$ cat src/rtl/sprite_palette_bank.sv
// Multi-bank runtime-writable sprite palette: index -> RGB through a 2-stage pipeline,
// with per-frame bank latch, transparency, a frame-timed flash overlay and a clear engine.

module sprite_palette_bank_ram #(
  parameter int INDEX_W = 4,
  parameter int RGB_W   = 12
) (
  input  logic                           clk,
  input  logic                           rst_n,
  input  logic                           clr_en,
  input  logic [INDEX_W-1:0]             clr_ptr,
  input  logic                           wr_en,
  input  logic [INDEX_W-1:0]             wr_index,
  input  logic [RGB_W-1:0]               wr_rgb,
  output logic [(2**INDEX_W)-1:0][RGB_W-1:0] mem
);
  // Register-based so the whole palette resets to black and every entry is readable in parallel.
  always_ff @(posedge clk or negedge rst_n) begin
    if (!rst_n)      mem           <= '0;
    else if (clr_en) mem[clr_ptr]  <= '0;
    else if (wr_en)  mem[wr_index] <= wr_rgb;
  end
endmodule

module sprite_palette_bank #(
  parameter int INDEX_W      = 4,
  parameter int NUM_BANKS    = 4,
  parameter int CH_W         = 4,
  parameter int TRANSP_INDEX = 0,
  parameter int FLASH_FRAMES = 8,
  localparam int BANK_W      = $clog2(NUM_BANKS)
) (
  input  logic                 clk,
  input  logic                 rst_n,
  input  logic                 frame_start,
  input  logic [BANK_W-1:0]    bank_sel,
  input  logic                 transp_en,
  input  logic                 flash_trigger,
  input  logic                 pix_valid,
  input  logic [INDEX_W-1:0]   pix_index,
  output logic                 out_valid,
  output logic                 out_transparent,
  output logic [CH_W-1:0]      red,
  output logic [CH_W-1:0]      green,
  output logic [CH_W-1:0]      blue,
  input  logic                 wr_valid,
  output logic                 wr_ready,
  input  logic [BANK_W-1:0]    wr_bank,
  input  logic [INDEX_W-1:0]   wr_index,
  input  logic [3*CH_W-1:0]    wr_rgb,
  input  logic                 clear_req,
  output logic                 busy
);
  localparam int RGB_W = 3 * CH_W;
  localparam int DEPTH = 2 ** INDEX_W;
  localparam logic [BANK_W-1:0]  LAST_BANK = BANK_W'(NUM_BANKS - 1);
  localparam logic [INDEX_W-1:0] LAST_PTR  = INDEX_W'(DEPTH - 1);
  localparam logic [INDEX_W-1:0] T_INDEX   = INDEX_W'(TRANSP_INDEX);
  localparam logic [7:0]         FLASH_LD  = 8'(FLASH_FRAMES);
  localparam logic [0:0] IDLE  = 1'b0;
  localparam logic [0:0] CLEAR = 1'b1;

  function automatic logic bank_ok(input logic [BANK_W-1:0] b);
    return (NUM_BANKS == 2 ** BANK_W) || (int'(b) < NUM_BANKS);
  endfunction

  logic [0:0]                                      state;
  logic [INDEX_W-1:0]                              clr_ptr;
  logic [BANK_W-1:0]                               active_bank;
  logic [7:0]                                      flash_cnt;
  logic [NUM_BANKS-1:0][DEPTH-1:0][RGB_W-1:0]      mem;
  logic                                            wr_fire;
  logic                                            clr_en;

  assign wr_ready = (state == IDLE);
  assign busy     = (state == CLEAR);
  assign clr_en   = (state == CLEAR);
  assign wr_fire  = wr_valid && wr_ready && bank_ok(wr_bank);

  for (genvar g = 0; g < NUM_BANKS; g++) begin : g_bank
    sprite_palette_bank_ram #(.INDEX_W(INDEX_W), .RGB_W(RGB_W)) u_ram (
      .clk      (clk),
      .rst_n    (rst_n),
      .clr_en   (clr_en),
      .clr_ptr  (clr_ptr),
      .wr_en    (wr_fire && (wr_bank == BANK_W'(g))),
      .wr_index (wr_index),
      .wr_rgb   (wr_rgb),
      .mem      (mem[g])
    );
  end

  always_ff @(posedge clk or negedge rst_n) begin
    if (!rst_n) begin
      state   <= IDLE;
      clr_ptr <= '0;
    end else begin
      case (state)
        IDLE: if (clear_req) begin
          state   <= CLEAR;
          clr_ptr <= '0;
        end
        CLEAR: begin
          clr_ptr <= clr_ptr + 1'b1;
          if (clr_ptr == LAST_PTR) state <= IDLE;
        end
        default: state <= IDLE;
      endcase
    end
  end

  // A trigger coinciding with frame_start reloads rather than decrements.
  always_ff @(posedge clk or negedge rst_n) begin
    if (!rst_n) begin
      active_bank <= '0;
      flash_cnt   <= '0;
    end else begin
      if (frame_start) active_bank <= bank_ok(bank_sel) ? bank_sel : LAST_BANK;
      if (flash_trigger)                         flash_cnt <= FLASH_LD;
      else if (frame_start && flash_cnt != 8'd0) flash_cnt <= flash_cnt - 8'd1;
    end
  end

  logic               s1_valid;
  logic [INDEX_W-1:0] s1_index;
  logic [BANK_W-1:0]  s1_bank;
  logic               s1_transp_en;

  always_ff @(posedge clk or negedge rst_n) begin
    if (!rst_n) begin
      s1_valid     <= 1'b0;
      s1_index     <= '0;
      s1_bank      <= '0;
      s1_transp_en <= 1'b0;
    end else begin
      s1_valid     <= pix_valid;
      s1_index     <= pix_index;
      s1_bank      <= active_bank;
      s1_transp_en <= transp_en;
    end
  end

  logic [RGB_W-1:0] lut;
  logic             is_transp;
  logic [CH_W-1:0]  r_n, g_n, b_n;

  // Lookup reads the array before this edge's write lands, so collisions return the old entry.
  always_comb begin
    lut       = mem[s1_bank][s1_index];
    is_transp = s1_transp_en && (s1_index == T_INDEX);
    r_n       = lut[RGB_W-1 -: CH_W];
    g_n       = lut[2*CH_W-1 -: CH_W];
    b_n       = lut[CH_W-1:0];
    if (is_transp) begin
      r_n = '0;
      g_n = '0;
      b_n = '0;
    end else if (flash_cnt != 8'd0) begin
      r_n = '1;
      g_n = g_n >> 1;
      b_n = b_n >> 1;
    end
  end

  always_ff @(posedge clk or negedge rst_n) begin
    if (!rst_n) begin
      out_valid       <= 1'b0;
      out_transparent <= 1'b0;
      red             <= '0;
      green           <= '0;
      blue            <= '0;
    end else begin
      out_valid       <= s1_valid;
      out_transparent <= s1_valid && is_transp;
      if (s1_valid) begin
        red   <= r_n;
        green <= g_n;
        blue  <= b_n;
      end
    end
  end
endmodule

$ cat config.mk
export PLATFORM = asap7
export DESIGN_NAME = sprite_palette_bank
export DESIGN_NICKNAME = d
export VERILOG_FILES = /design/src/rtl/sprite_palette_bank.sv
export SDC_FILE = /design/constraint.sdc
export NUM_CORES = 1
export LEC_CHECK = 0
export BUFFER_PORTS_ARGS = -buffer_cell BUFx2_ASAP7_75t_R
export CORE_MARGIN = 1
export CORE_UTILIZATION = 44
export CORNER = TC
export CTS_CLUSTER_SIZE = 28
export DETAILED_ROUTE_END_ITERATION = 6
export GPL_TIMING_DRIVEN = 0
export PLACE_DENSITY = 0.71
export SLEW_MARGIN = 10
export SYNTH_ARGS = -nofsm -noshare
export SYNTH_HDL_FRONTEND = slang
export SYNTH_HIERARCHICAL = 1
export SYNTH_MINIMUM_KEEP_SIZE = 0
export SYNTH_SLANG_ARGS = --single-unit
export TNS_END_PERCENT = 10
$ cat constraint.sdc
# times in ps, capacitances in fF
create_clock -name clk -period 350 [get_ports clk]
set_input_delay 87.5 -clock clk [delete_from_list [all_inputs] [get_ports clk]]
set_output_delay 87.5 -clock clk [all_outputs]
set_load 2 [all_outputs]
## Word level (Yosys, flattened, before mapping)

Index checks and enable logic that the tools add are counted.
Widths: inputs -> output; s select.

- Mux-type cells: 33
- Equal/unequal tests: 5
- Bitwise operators: 6
- Reduce and logical (&&, ||, !) cells: 18
- Add/sub/neg operators: 2
- Order comparisons: 6

Operator list:

| kind | number |
|---|---|
| $mux 192 | 9 |
| $and 192x192->192 | 4 |
| $bwmux 192 | 4 |
| $bmux 192 s2 | 1 |
| $not 192->192 | 1 |
| $demux 12 s4 | 2 |
| $bmux 12 s4 | 1 |
| $mux 12 | 3 |
| $mux 4 | 7 |
| $mux 8 | 2 |
| $lt 4x5->1 const B | 3 |
| $logic_and 1x1->1 | 10 |
| $reduce_bool 2->1 | 5 |
| $ge 4x1->1 const B | 2 |
| $pmux 4 s2 | 1 |
| $reduce_bool 8->1 | 1 |
| $sub 8x1->8 const B | 1 |
| $add 4x1->4 const B | 1 |
| $eq 2x2->1 const B | 2 |
| $eq 4x4->1 const B | 1 |
| $logic_not 4->1 | 1 |
| $lt 2x3->1 const B | 1 |
| $eq 2x1->1 const B | 1 |
| $logic_not 2->1 | 1 |
| 4 further kinds | 5 |

- Bits of input ports: 32
- Output and inout bits: 16
- Word-level logic and storage cells: 147
- Flip-flop bits (word level): 805

## Depth between registers and ports, before layout

Gate-level depths: netlist of the first run.

- Word-level depth: 7
- Gate-level depth with buffers: 10
- Mapped depth without buffers: 8

## Hierarchy

The synthesis of the first run kept the hierarchy.

By module, submodules not included:

| module | instances | sequential area each (sq um) | cells an instance | area an instance (sq um) |
|---|---|---|---|---|
| sprite_palette_bank_ram | 4 | 72.783 | 694 | 116.990 |
| sprite_palette_bank | 1 | 14.026 | 1671 | 157.726 |

## Least setup slack after synthesis of the first run

Ideal clock, no wire load.

- Path kind: flip-flop to flip-flop
- Start point: register s1_bank[0]
- End point: register blue[0]
- Stages on the path, launching flop included: 10
- Path buffers: 3
- Arrival time: 319.2 ps
- Required time: 329.4 ps
- Path slack: 10.1 ps
- Period minus slack after synthesis: 339.9 ps
- Setup time: 20.6 ps
- Cells stage by stage: DFFASRHQNx1 > BUFx6f > BUFx12f > BUFx2 > OA211x2 > OR3x1 > AO33x2 > OR3x1 > OAI22x1 > AO221x2

- Cells in the longest elaborated chain, start to end: 6

Ends and longest elaborated chain:

| element | line | source |
|---|---|---|
| start: declaration | 126 | `logic [BANK_W-1:0] s1_bank;` |
| start signal: assignment | 138 | `s1_bank <= active_bank;` |
| $bmux 192 s2 | 149 | `lut = mem[s1_bank][s1_index];` |
| $mux 192 (implied by the code) | 149 |  |
| $bmux 12 s4 | 149 |  |
| $mux 12 (implied by the code) | 149 |  |
| $mux 4 | 158 | `end else if (flash_cnt != 8'd0) begin` |
| $mux 4 | 154 | `if (is_transp) begin` |
| end signal: assignment | 178 | `blue <= b_n;` |
| end: declaration | 45 | `output logic [CH_W-1:0] blue,` |

No other way between the ends. The select of a mux whose other input is x is not followed.
A chain may end at the register's enable or synchronous reset.

## Worst setup path after layout of the first run

Ends and elaborated chain as after synthesis.

==> impl_results.md, run 1 <==
* Status: finished with violations
* Failing checks: negative setup slack
* Pwr/cell area at between 7000 and 8000 mW/mm^2
* Residual DRC count at 0
* Final hold violations at 0
* Antenna cells at 0
* Slew Viols, Final at 0
* Pleak at between 500 and 600 nW
* Part of the power in registers at 29.9%
* Hold Path Class: in2async
* Final Cycle Share at 117%
* Mapped Area at ~630 um^2
* Area grow syn2layout at 14.3%
* RePlAce Congestion at ~0.75
* FP Rows at between 100 and 150
* Via density at between 8 and 9
* Die height at 39.7 um
* CTS root buf: BUFx8
* Routed length per instance at ~4 um
* Final setup fails at 23
* IO Pins at 48
* Post-Syn Instances at ~4400
* Synth top area share at between 40% and 50%
* Avg Inst Size Synth at approximately 0.14 um^2
* Total global routing overflow at 0
* Sequential area share after synthesis at about half
* Worst Skew at approximately 12 ps
* Worst setup EP type: flip-flop
* Largest net degree at the start of global routing at 95
* Final setup margin at -58.0 ps
* Layout fillers at slightly above 7000
* Commonest register cell after synthesis: DFFASRHQNx1
* Comb power frac at approximately 31%
* Startpoint Class: flip-flop
* Most frequent cells in the layout: INVx1, DFFASRHQNx1, TIEHIx1, AO22x1, NAND2x1
* Maximum VDD drop at 4880 uV
* Die area at 0.00158 mm^2
* Post-detail-place hpwl at between 15 and 20 mm
* Sw Pwr at between 2 and 2.5 mW
* Area taken by flip-flops and latches at 305 um^2
* Setup TNS at -601 ps
* Worst Max-Slew Pin Slew at around 240 ps
* FFs w/ async S/R, synth at 100%
* Area of the multi-input gates at 245 um^2
* Max_cap viols at 0
* Crit Path Max Fanout at 10
* # nets final at 5440
* Initial DRC Count at roughly 1800
* Worst-Skew Late Latency at ~110 ps
* Commonest non-fill, non-tap cell in the layout: INVx1
* Total Wirelength at about 24 mm
* Final hold slack at approximately 5.4 ps
* Arrival @ worst endpoint at about 500 ps
* Core box area at 0.00141 mm^2
* Reg2Reg Setup Slack at -58 ps
* Initial Util at approximately 44%
* Layout cell share with drive strength beyond 1 at 23.7%
* DR pass1 iterations at 5
* CTS tree: built
* WS Path Type: reg2reg
* Area contributors post-synth: DFFASRHQNx1, AO22x1, INVx1
* Yosys reg bits at about 800
* Fmax at approximately 2500 MHz
* Worst slew margin at approximately 26%
* H-tree depth at 2
* Netlist cell types at slightly above 40
* Vias in the first global route at roughly 41000
* RSZ-0062 raised after global routing: yes
* TritonCTS Sinks at just over 800
* Global-route wire length before repair at between 30 and 40 mm
* CTS max path bufs at 3
* Clock transition at the registers of the reported paths at ~17 ps
* Total track usage at roughly 17%
* Sw Share at 41.1%
* Clock share of power at 39.3%
* Worst EP required at roughly 440 ps
* Crit path time final at slightly above 400 ps
* Internal power at around 3.2 mW
* Antenna Nets Post-Route at 0
* Via count at just over 50000
* Synth warnings at 36
* Cts bufs inserted at 46
* Area leader, netlist: DFFASRHQNx1
* Die Span X at 39.7 um
* Port bufs at 45
kinds of logic (layout without fill, tap and decap cells):
kind of cell	count (synthesis)	count (layout)	synth area share, %
AO/OA/AOI/OAI	1292	1292	26.4
XOR/XNOR	5	5	0.128
buffers and inverters	1493	1690	12.4
flip-flops	805	805	48.8
other	5	805	0.0350
AND/OR/NAND/NOR	847	847	12.3
repair_timing:
| action | in CTS | in global routing |
|---|---|---|
| setup buffers | 3 | 31 |
| endpoints found under the setup margin | 745 | 286 |
| gates cloned | 1 | 7 |
| pin swaps | 10 | 44 |
| hold buffers | 16 | 0 |
| hold endpoints to repair | 72 | 0 |
| gates resized for setup | 149 | 145 |
Yosys cell counts (22+ instances only):
library cell  instances
INVx1              1132
AND5x1               44
AND3x1               70
OA211x2             306
AO22x2              240
OR4x1                23
AND2x2               63
OR2x2                23
AO22x1              434
NOR2x1               76
AO21x1               58
OR3x1               127
BUFx2               279
DFFASRHQNx1         805
OAI22x1              22
AO32x1              103
NAND2x1             360
BUFx3                65
AND4x1               39
OAI21x1              37
final timing paths:
| path | start | end | cells past startpoint |
|---|---|---|---|
| worst max-delay path | s1_bank[0] | blue[0] | 10 |
| worst min-delay path | rst_n | g_bank[1].u_ram/mem[186] | 2 |
| worst min register to register | active_bank[0] | s1_bank[0] | 1 |
| min in group clk | transp_en | s1_transp_en | 3 |
| max in group asynchronous | rst_n | g_bank[1].u_ram/mem[52] | 5 |
| worst max register to register | s1_bank[0] | blue[0] | 10 |
power by group through the flow:
stage / logic, mW / clock network (mW) / registers (mW)
2_1_floorplan: 1.00 / 0 / 1.64
3_3_place_gp: 1.46 / 0 / 1.65
3_5_place_dp: 1.48 / 0 / 1.65
4_1_cts: 1.52 / 2.09 / 1.61
5_1_grt: 1.66 / 2.16 / 1.61
6_report: 1.66 / 2.11 / 1.61
metal layers:
metal	global-route usage, %	wire (um)
M7	0.419	67
M6	0.495	142
M5	4.96	1080
M4	12.6	5470
M3	31.7	10500
M2	36.1	6440
registers in the layout, indices dropped and copies added, names as in the netlist, 2 cells and up:
register	flops
s1_index	4
blue	4
s1_bank	2
g_bank.u_ram/mem	768
red	4
clr_ptr	4
active_bank	2
green	4
flash_cnt	8
cell type report:
class	count	share of cell area, %
Buffer	354	5.01
Clock buffer	65	2.40
Clock inverter	19	0.345
Inverter	1139	7.02
Multi-Input combinational cell	2144	34.3
Sequential cell	805	42.7
Tap cell	348	1.42
Tie cell	805	4.93
Timing Repair Buffer	113	1.94
critical path, cell delays in order (launching register included):
cell	delay [ps]
DFFASRHQNx1	59
BUFx6f	24
BUFx12f	25
BUFx12f	25
BUFx6f	25
NAND2x1	16
AO32x1	36
OR4x1	45
NAND3x1	29
AO221x1	49
AO221x2	37
per-stage QoR:
| step | instances | area (um^2) | power [mW] | setup slack (ps) | util, % |
|---|---|---|---|---|---|
| 6_report | 5792 | 715 | 5.38 | -58.0 | 50.6 |
| 5_1_grt | 5792 | 715 | 5.42 | -52.8 | 50.6 |
| 4_1_cts | 5754 | 704 | 5.21 | -51.7 | 49.8 |
| 3_5_place_dp | 5650 | 679 | 3.13 | -99.4 | 48.0 |
| 3_3_place_gp | 5640 | 674 | 3.10 | -1334 | 47.7 |
| 2_1_floorplan | 5247 | 661 | 2.64 | 10.1 | - |
(Power assumes the default switching activity.)
==> inputs of run 2 (changes only) <==
--- a/config.mk
+++ b/config.mk
@@ -12,7 +12,7 @@
 export CTS_CLUSTER_SIZE = 28
 export DETAILED_ROUTE_END_ITERATION = 6
 export GPL_TIMING_DRIVEN = 0
-export PLACE_DENSITY = 0.71
+export PLACE_DENSITY = 0.68
 export SLEW_MARGIN = 10
 export SYNTH_ARGS = -nofsm -noshare
 export SYNTH_HDL_FRONTEND = slang
==> constraint.sdc (replaced) <==
# times in ps, capacitances in fF
create_clock -name clk -period 400 [get_ports clk]
set_input_delay 100 -clock clk [delete_from_list [all_inputs] [get_ports clk]]
set_output_delay 100 -clock clk [all_outputs]
set_load 2 [all_outputs]
==> impl_results.md, run 2 (synthesis results as in run 1) <==
* Worst EP required at about 530 ps
* Routed length per instance at between 4 and 5 um
* Max_cap viols at 0
* Antenna Nets Post-Route at 0
* Initial Util at between 40% and 50%
* H-tree depth at 2
* Commonest non-fill, non-tap cell in the layout: INVx1
* Pleak at around 480 nW
* Final setup fails at 77
* Antenna cells at 0
* Final hold slack at between 5 and 6 ps
* Crit Path Max Fanout at 92
* Worst Max-Slew Pin Slew at ~240 ps
* Via density at 8.99
* Core box area at about 0.0014 mm^2
* CTS max path bufs at 3
* WS Path Type: in2async
* Final Cycle Share at 106%
* Startpoint Class: input port
* Initial DRC Count at 2000
* Total track usage at about 17%
* Area taken by flip-flops and latches at slightly above 300 um^2
* Arrival @ worst endpoint at approximately 550 ps
* Hold Path Class: in2reg
* Layout fillers at 7398
* Most flop-heavy register: g_bank.u_ram/mem
* # nets final at 5390
* Failing checks: negative setup slack
* Clock transition at the registers of the reported paths at approximately 20 ps
* RePlAce Congestion at 0.726
* Fmax at 2370 MHz
* Final hold violations at 0
* Worst setup EP type: asynchronous set/reset pin
* Status: finished with violations
* Pwr/cell area at between 6000 and 7000 mW/mm^2
* Max FFs per register at 768
* DR pass1 iterations at 5
* CTS tree: built
* Final setup margin at -22.7 ps
* FP Rows at ~140
* Die Span X at 39.7 um
* Port bufs at 45
* Layout cell share with drive strength beyond 1 at between 20% and 30%
* Via count at just over 50000
* Post-Place Worst Slack at -36.9 ps
* Cts bufs inserted at 45
* IO Pins at 48
* Maximum VDD drop at 4620 uV
* Global-route wire length before repair at 31.3 mm
* Worst slew margin at between 20% and 30%
* Worst Skew at 13.0 ps
* Die area at approximately 0.0016 mm^2
* Crit path time final at approximately 420 ps
* Post-detail-place hpwl at around 17 mm
* TritonCTS Sinks at approximately 800
* Vias in the first global route at ~41000
* Residual DRC count at 0
* Slew Viols, Final at 0
* Biggest regs: g_bank.u_ram/mem x768, flash_cnt x8
* Total global routing overflow at 0
* Final core utilization at 49.7%
* RSZ-0062 raised after global routing: yes
* Total Wirelength at between 20 and 25 mm
* Worst-Skew Late Latency at between 100 and 150 ps
* Area of the multi-input gates at 244 um^2
* CTS root buf: BUFx8
* Largest net degree at the start of global routing at 93
* Most frequent cells in the layout: INVx1, DFFASRHQNx1, TIEHIx1, AO22x1, NAND2x1
* Area grow syn2layout at 12.1%
* Die height at 39.7 um
==> run 2: stage by stage <==
stage          area, um^2  TNS [ps]  instances  power, mW
6_report              701     -1112       5739       4.61
3_3_place_gp          674   -967352       5640       2.72
4_1_cts               700     -12.4       5739       4.52
5_1_grt               701     -53.1       5739       4.65
2_1_floorplan         661         0       5247       2.31
3_5_place_dp          679      -993       5650       2.74
==> run 2: area by class of cell <==
cell class	count	area share, %
sequential	805	43.5
multi-input combinational	2144	34.7
inverter	1139	7.13
tie	805	5.02
buffer	353	4.22
clock buffer	69	2.50
tap	348	1.45
timing repair buffer	65	1.23
clock inverter	11	0.239
==> run 2: worst max-delay path, cell delays in order <==
cell and delay (ps):
BUFx2 14, BUFx8 32, BUFx24 43, BUFx24 42, BUFx24 64, BUFx24 55
==> run 2: layer usage <==
layer / vias up / GRT usage, % / wire [um]
M6: 12 / 0.339 / 119
M3: 6435 / 32.2 / 10600
M2: 28300 / 36.6 / 6760
M4: 752 / 12.6 / 5260
M1: 16000 / - / -
M5: 91 / 4.97 / 1100
M7: - / 0.503 / 79
==> run 2: where the power goes <==
| group | total (mW) | internal, mW | switching, mW |
|---|---|---|---|
| clock network | 1.82 | 0.929 | 0.889 |
| logic | 1.39 | 0.415 | 0.974 |
| registers | 1.40 | 1.38 | 0.0260 |
| total | 4.61 | 2.72 | 1.89 |
==> run 2: timing repair <==
action / in CTS / in global routing
gates cloned: 1 / 0
setup endpoints to repair: 151 / 85
endpoints found under the hold margin: 40 / 0
setup buffers: 2 / 0
resized for setup: 73 / 47
pin swaps: 2 / 1
hold buffers: 7 / 0
==> run 2: final timing paths <==
kind	start	endpoint	slack (ps)	cells after the start
min in group asynchronous	rst_n	g_bank[1].u_ram/mem[53]	6	2
min	pix_valid	s1_valid	5	2
max reg2reg	s1_bank[1]	green[0]	-14	9
min reg2reg	active_bank[1]	s1_bank[1]	54	1
max	rst_n	g_bank[0].u_ram/mem[136]	-23	6
max in group clk	s1_bank[1]	green[0]	-14	9
==> inputs of run 3 (changes only) <==
==> constraint.sdc (replaced) <==
# times in ps, capacitances in fF
create_clock -name clk -period 470 [get_ports clk]
set_input_delay 117.5 -clock clk [delete_from_list [all_inputs] [get_ports clk]]
set_output_delay 117.5 -clock clk [all_outputs]
set_load 2 [all_outputs]
==> impl_results.md, run 3 (synthesis results as in run 1) <==
* Total Wirelength at 23.8 mm
* CTS max path bufs at 3
* Final Cycle Share at a little over nine tenths
* Die area at 0.00158 mm^2
* Finished Cell Area at 698 um^2
* Startpoint Class: flip-flop
* CTS Hold Buffers Added at 0
* Antenna cells at 0
* HP Start: pix_valid
* Commonest non-fill, non-tap cell in the layout: INVx1
* FF-to-FF path depth at 9
* Worst-Skew Late Latency at 109 ps
* GR M2 Demand/Resource at 36.5%
* Residual DRC count at 0
* Final hold violations at 0
* Maximum VDD drop at roughly 3900 uV
* CTS tree: built
* Dpl cell area at 679 um^2
* Die height at 39.7 um
* TritonCTS Sinks at between 800 and 900
* Biggest regs: g_bank.u_ram/mem x768, flash_cnt x8
* Clock share of power at 39.6%
* Global-route wire length before repair at ~31 mm
* M4 usage at ~13%
* GR peak layer: M2
* Crit Path Max Fanout at 10
* Largest net degree at the start of global routing at 93
* Sw Pwr at 1.60 mW
* Post-detail-place hpwl at about 17 mm
* M3 Track Usage GR at between 30% and 40%
* Internal power at around 2.3 mW
* Clock transition at the registers of the reported paths at 20 ps
* Most flop-heavy register: g_bank.u_ram/mem
* PostCTS Resize Cnt at 0
* Crit path time final at between 400 and 500 ps
* Total global routing overflow at 0
* Worst setup EP type: flip-flop
* Sw Share at approximately 40%
* CTS root buf: BUFx8
* Initial DRC Count at 1995
* # nets final at about 5400
* Max_cap viols at 0
* Origin of the critical flop-to-flop path: s1_bank[0]
* Antenna Nets Post-Route at 0
* Hold Path Stages at 1
* Slew Viols, Final at 0
* Worst slew margin at between 20% and 30%
* Setup Buffers After CTS at 0
* Routed length per instance at 4.16 um
* RSZ-0062 raised after global routing: no
* RePlAce Congestion at about 0.73
* Initial Util at between 40% and 50%
* Hold Path Class: in2reg
* Worst Max-Slew Pin Slew at ~250 ps
* Arrival @ worst endpoint at 557 ps
* Final setup fails at 0
* Hold EP: s1_valid
* Core box area at roughly 0.0014 mm^2
* Reg2Reg Setup Slack at 14 ps
* Part of the power in registers at a little under a third
* Final hold slack at approximately 6.6 ps
* Status: finished, final reports clean
* H-tree depth at 2
* Port bufs at 45
* Worst EP required at between 500 and 600 ps
* Reg-to-Reg End: green[1]
* FP Rows at 139
* DR pass1 iterations at 6
* Max FFs per register at 768
* Vias in the first global route at slightly above 40000
* Die Span X at slightly below 40 um
* Post-Place Worst Slack at about 33 ps
* Layout cell share with drive strength beyond 1 at 22.2%
* Final setup margin at 14.4 ps
* IO Pins at 48
* Cts bufs inserted at 45
* Total track usage at between 10% and 20%
* Setup TNS at 0 ps
* Comb power frac at between 20% and 30%
* Most frequent cells in the layout: INVx1, DFFASRHQNx1, TIEHIx1, AO22x1, NAND2x1
* Fmax at between 2000 and 2500 MHz
* WS Path Type: reg2reg
* Pleak at between 400 and 500 nW
* Worst Skew at approximately 12 ps
* Via density at around 9
* Via count at 51400
* Area grow syn2layout at 11.5%
* Pwr/cell area at roughly 5600 mW/mm^2
==> run 3: changes by cell type in the layout (fill, tap and decap cells not counted), sizes merged <==
cell  previous run  this run
BUF            487       478
==> run 3: area by class of cell <==
type / count / area (um^2)
repair buffers: 55 / 7.76
multi-input cells: 2144 / 243
plain buffers: 354 / 27.5
flip-flops and latches: 805 / 305
well taps: 348 / 10.1
clock inverters: 11 / 1.68
fillers: 7394 / 715
inverters: 1139 / 49.9
clock buffers: 69 / 17.6
tie cells: 805 / 35.2
==> run 3: worst max-delay path: stages, from the launching register on <==
cell and delay, ps:
DFFASRHQNx1 84, BUFx6f 38, BUFx3 40, BUFx2 53, AND2x2 41, AO21x1 30, OAI22x1 22, OAI22x1 29
AO221x1 43, AO222x2 43
==> run 3: worst max path at each step <==
stage	start	end	slack, ps	cells after the start
after floorplan	s1_bank[0]	blue[0]	130	9
after global placement	rst_n	g_bank[2].u_ram/mem[18]	-1282	1
after detailed placement	s1_bank[0]	green[1]	33	9
after CTS	s1_bank[0]	green[1]	27	9
after global routing	s1_bank[0]	green[1]	19	9
final	s1_bank[0]	green[1]	14	9
==> run 3: power groups by stage <==
stage	Sequential, mW	Combinational, mW	Clock, mW
finish	1.19	1.16	1.55
global route	1.19	1.17	1.58
detailed placement	1.22	1.11	0
CTS	1.19	1.11	1.53
global placement	1.23	1.09	0
floorplan	1.22	0.748	0
==> run 3: stage by stage <==
stage	power, mW	util, %	instances
6_report	3.90	49.4	5730
5_1_grt	3.94	49.4	5730
4_1_cts	3.83	49.4	5730
3_5_place_dp	2.33	48.0	5650
3_3_place_gp	2.32	47.7	5640
2_1_floorplan	1.97	-	5247
==> run 3: layer usage <==
| layer | vias up | routed length, um |
|---|---|---|
| M1 | 16000 | - |
| M2 | 28300 | 6670 |
| M3 | 6274 | 10600 |
| M4 | 729 | 5300 |
| M5 | 99 | 1050 |
| M6 | 14 | 132 |
| M7 | - | 70 |
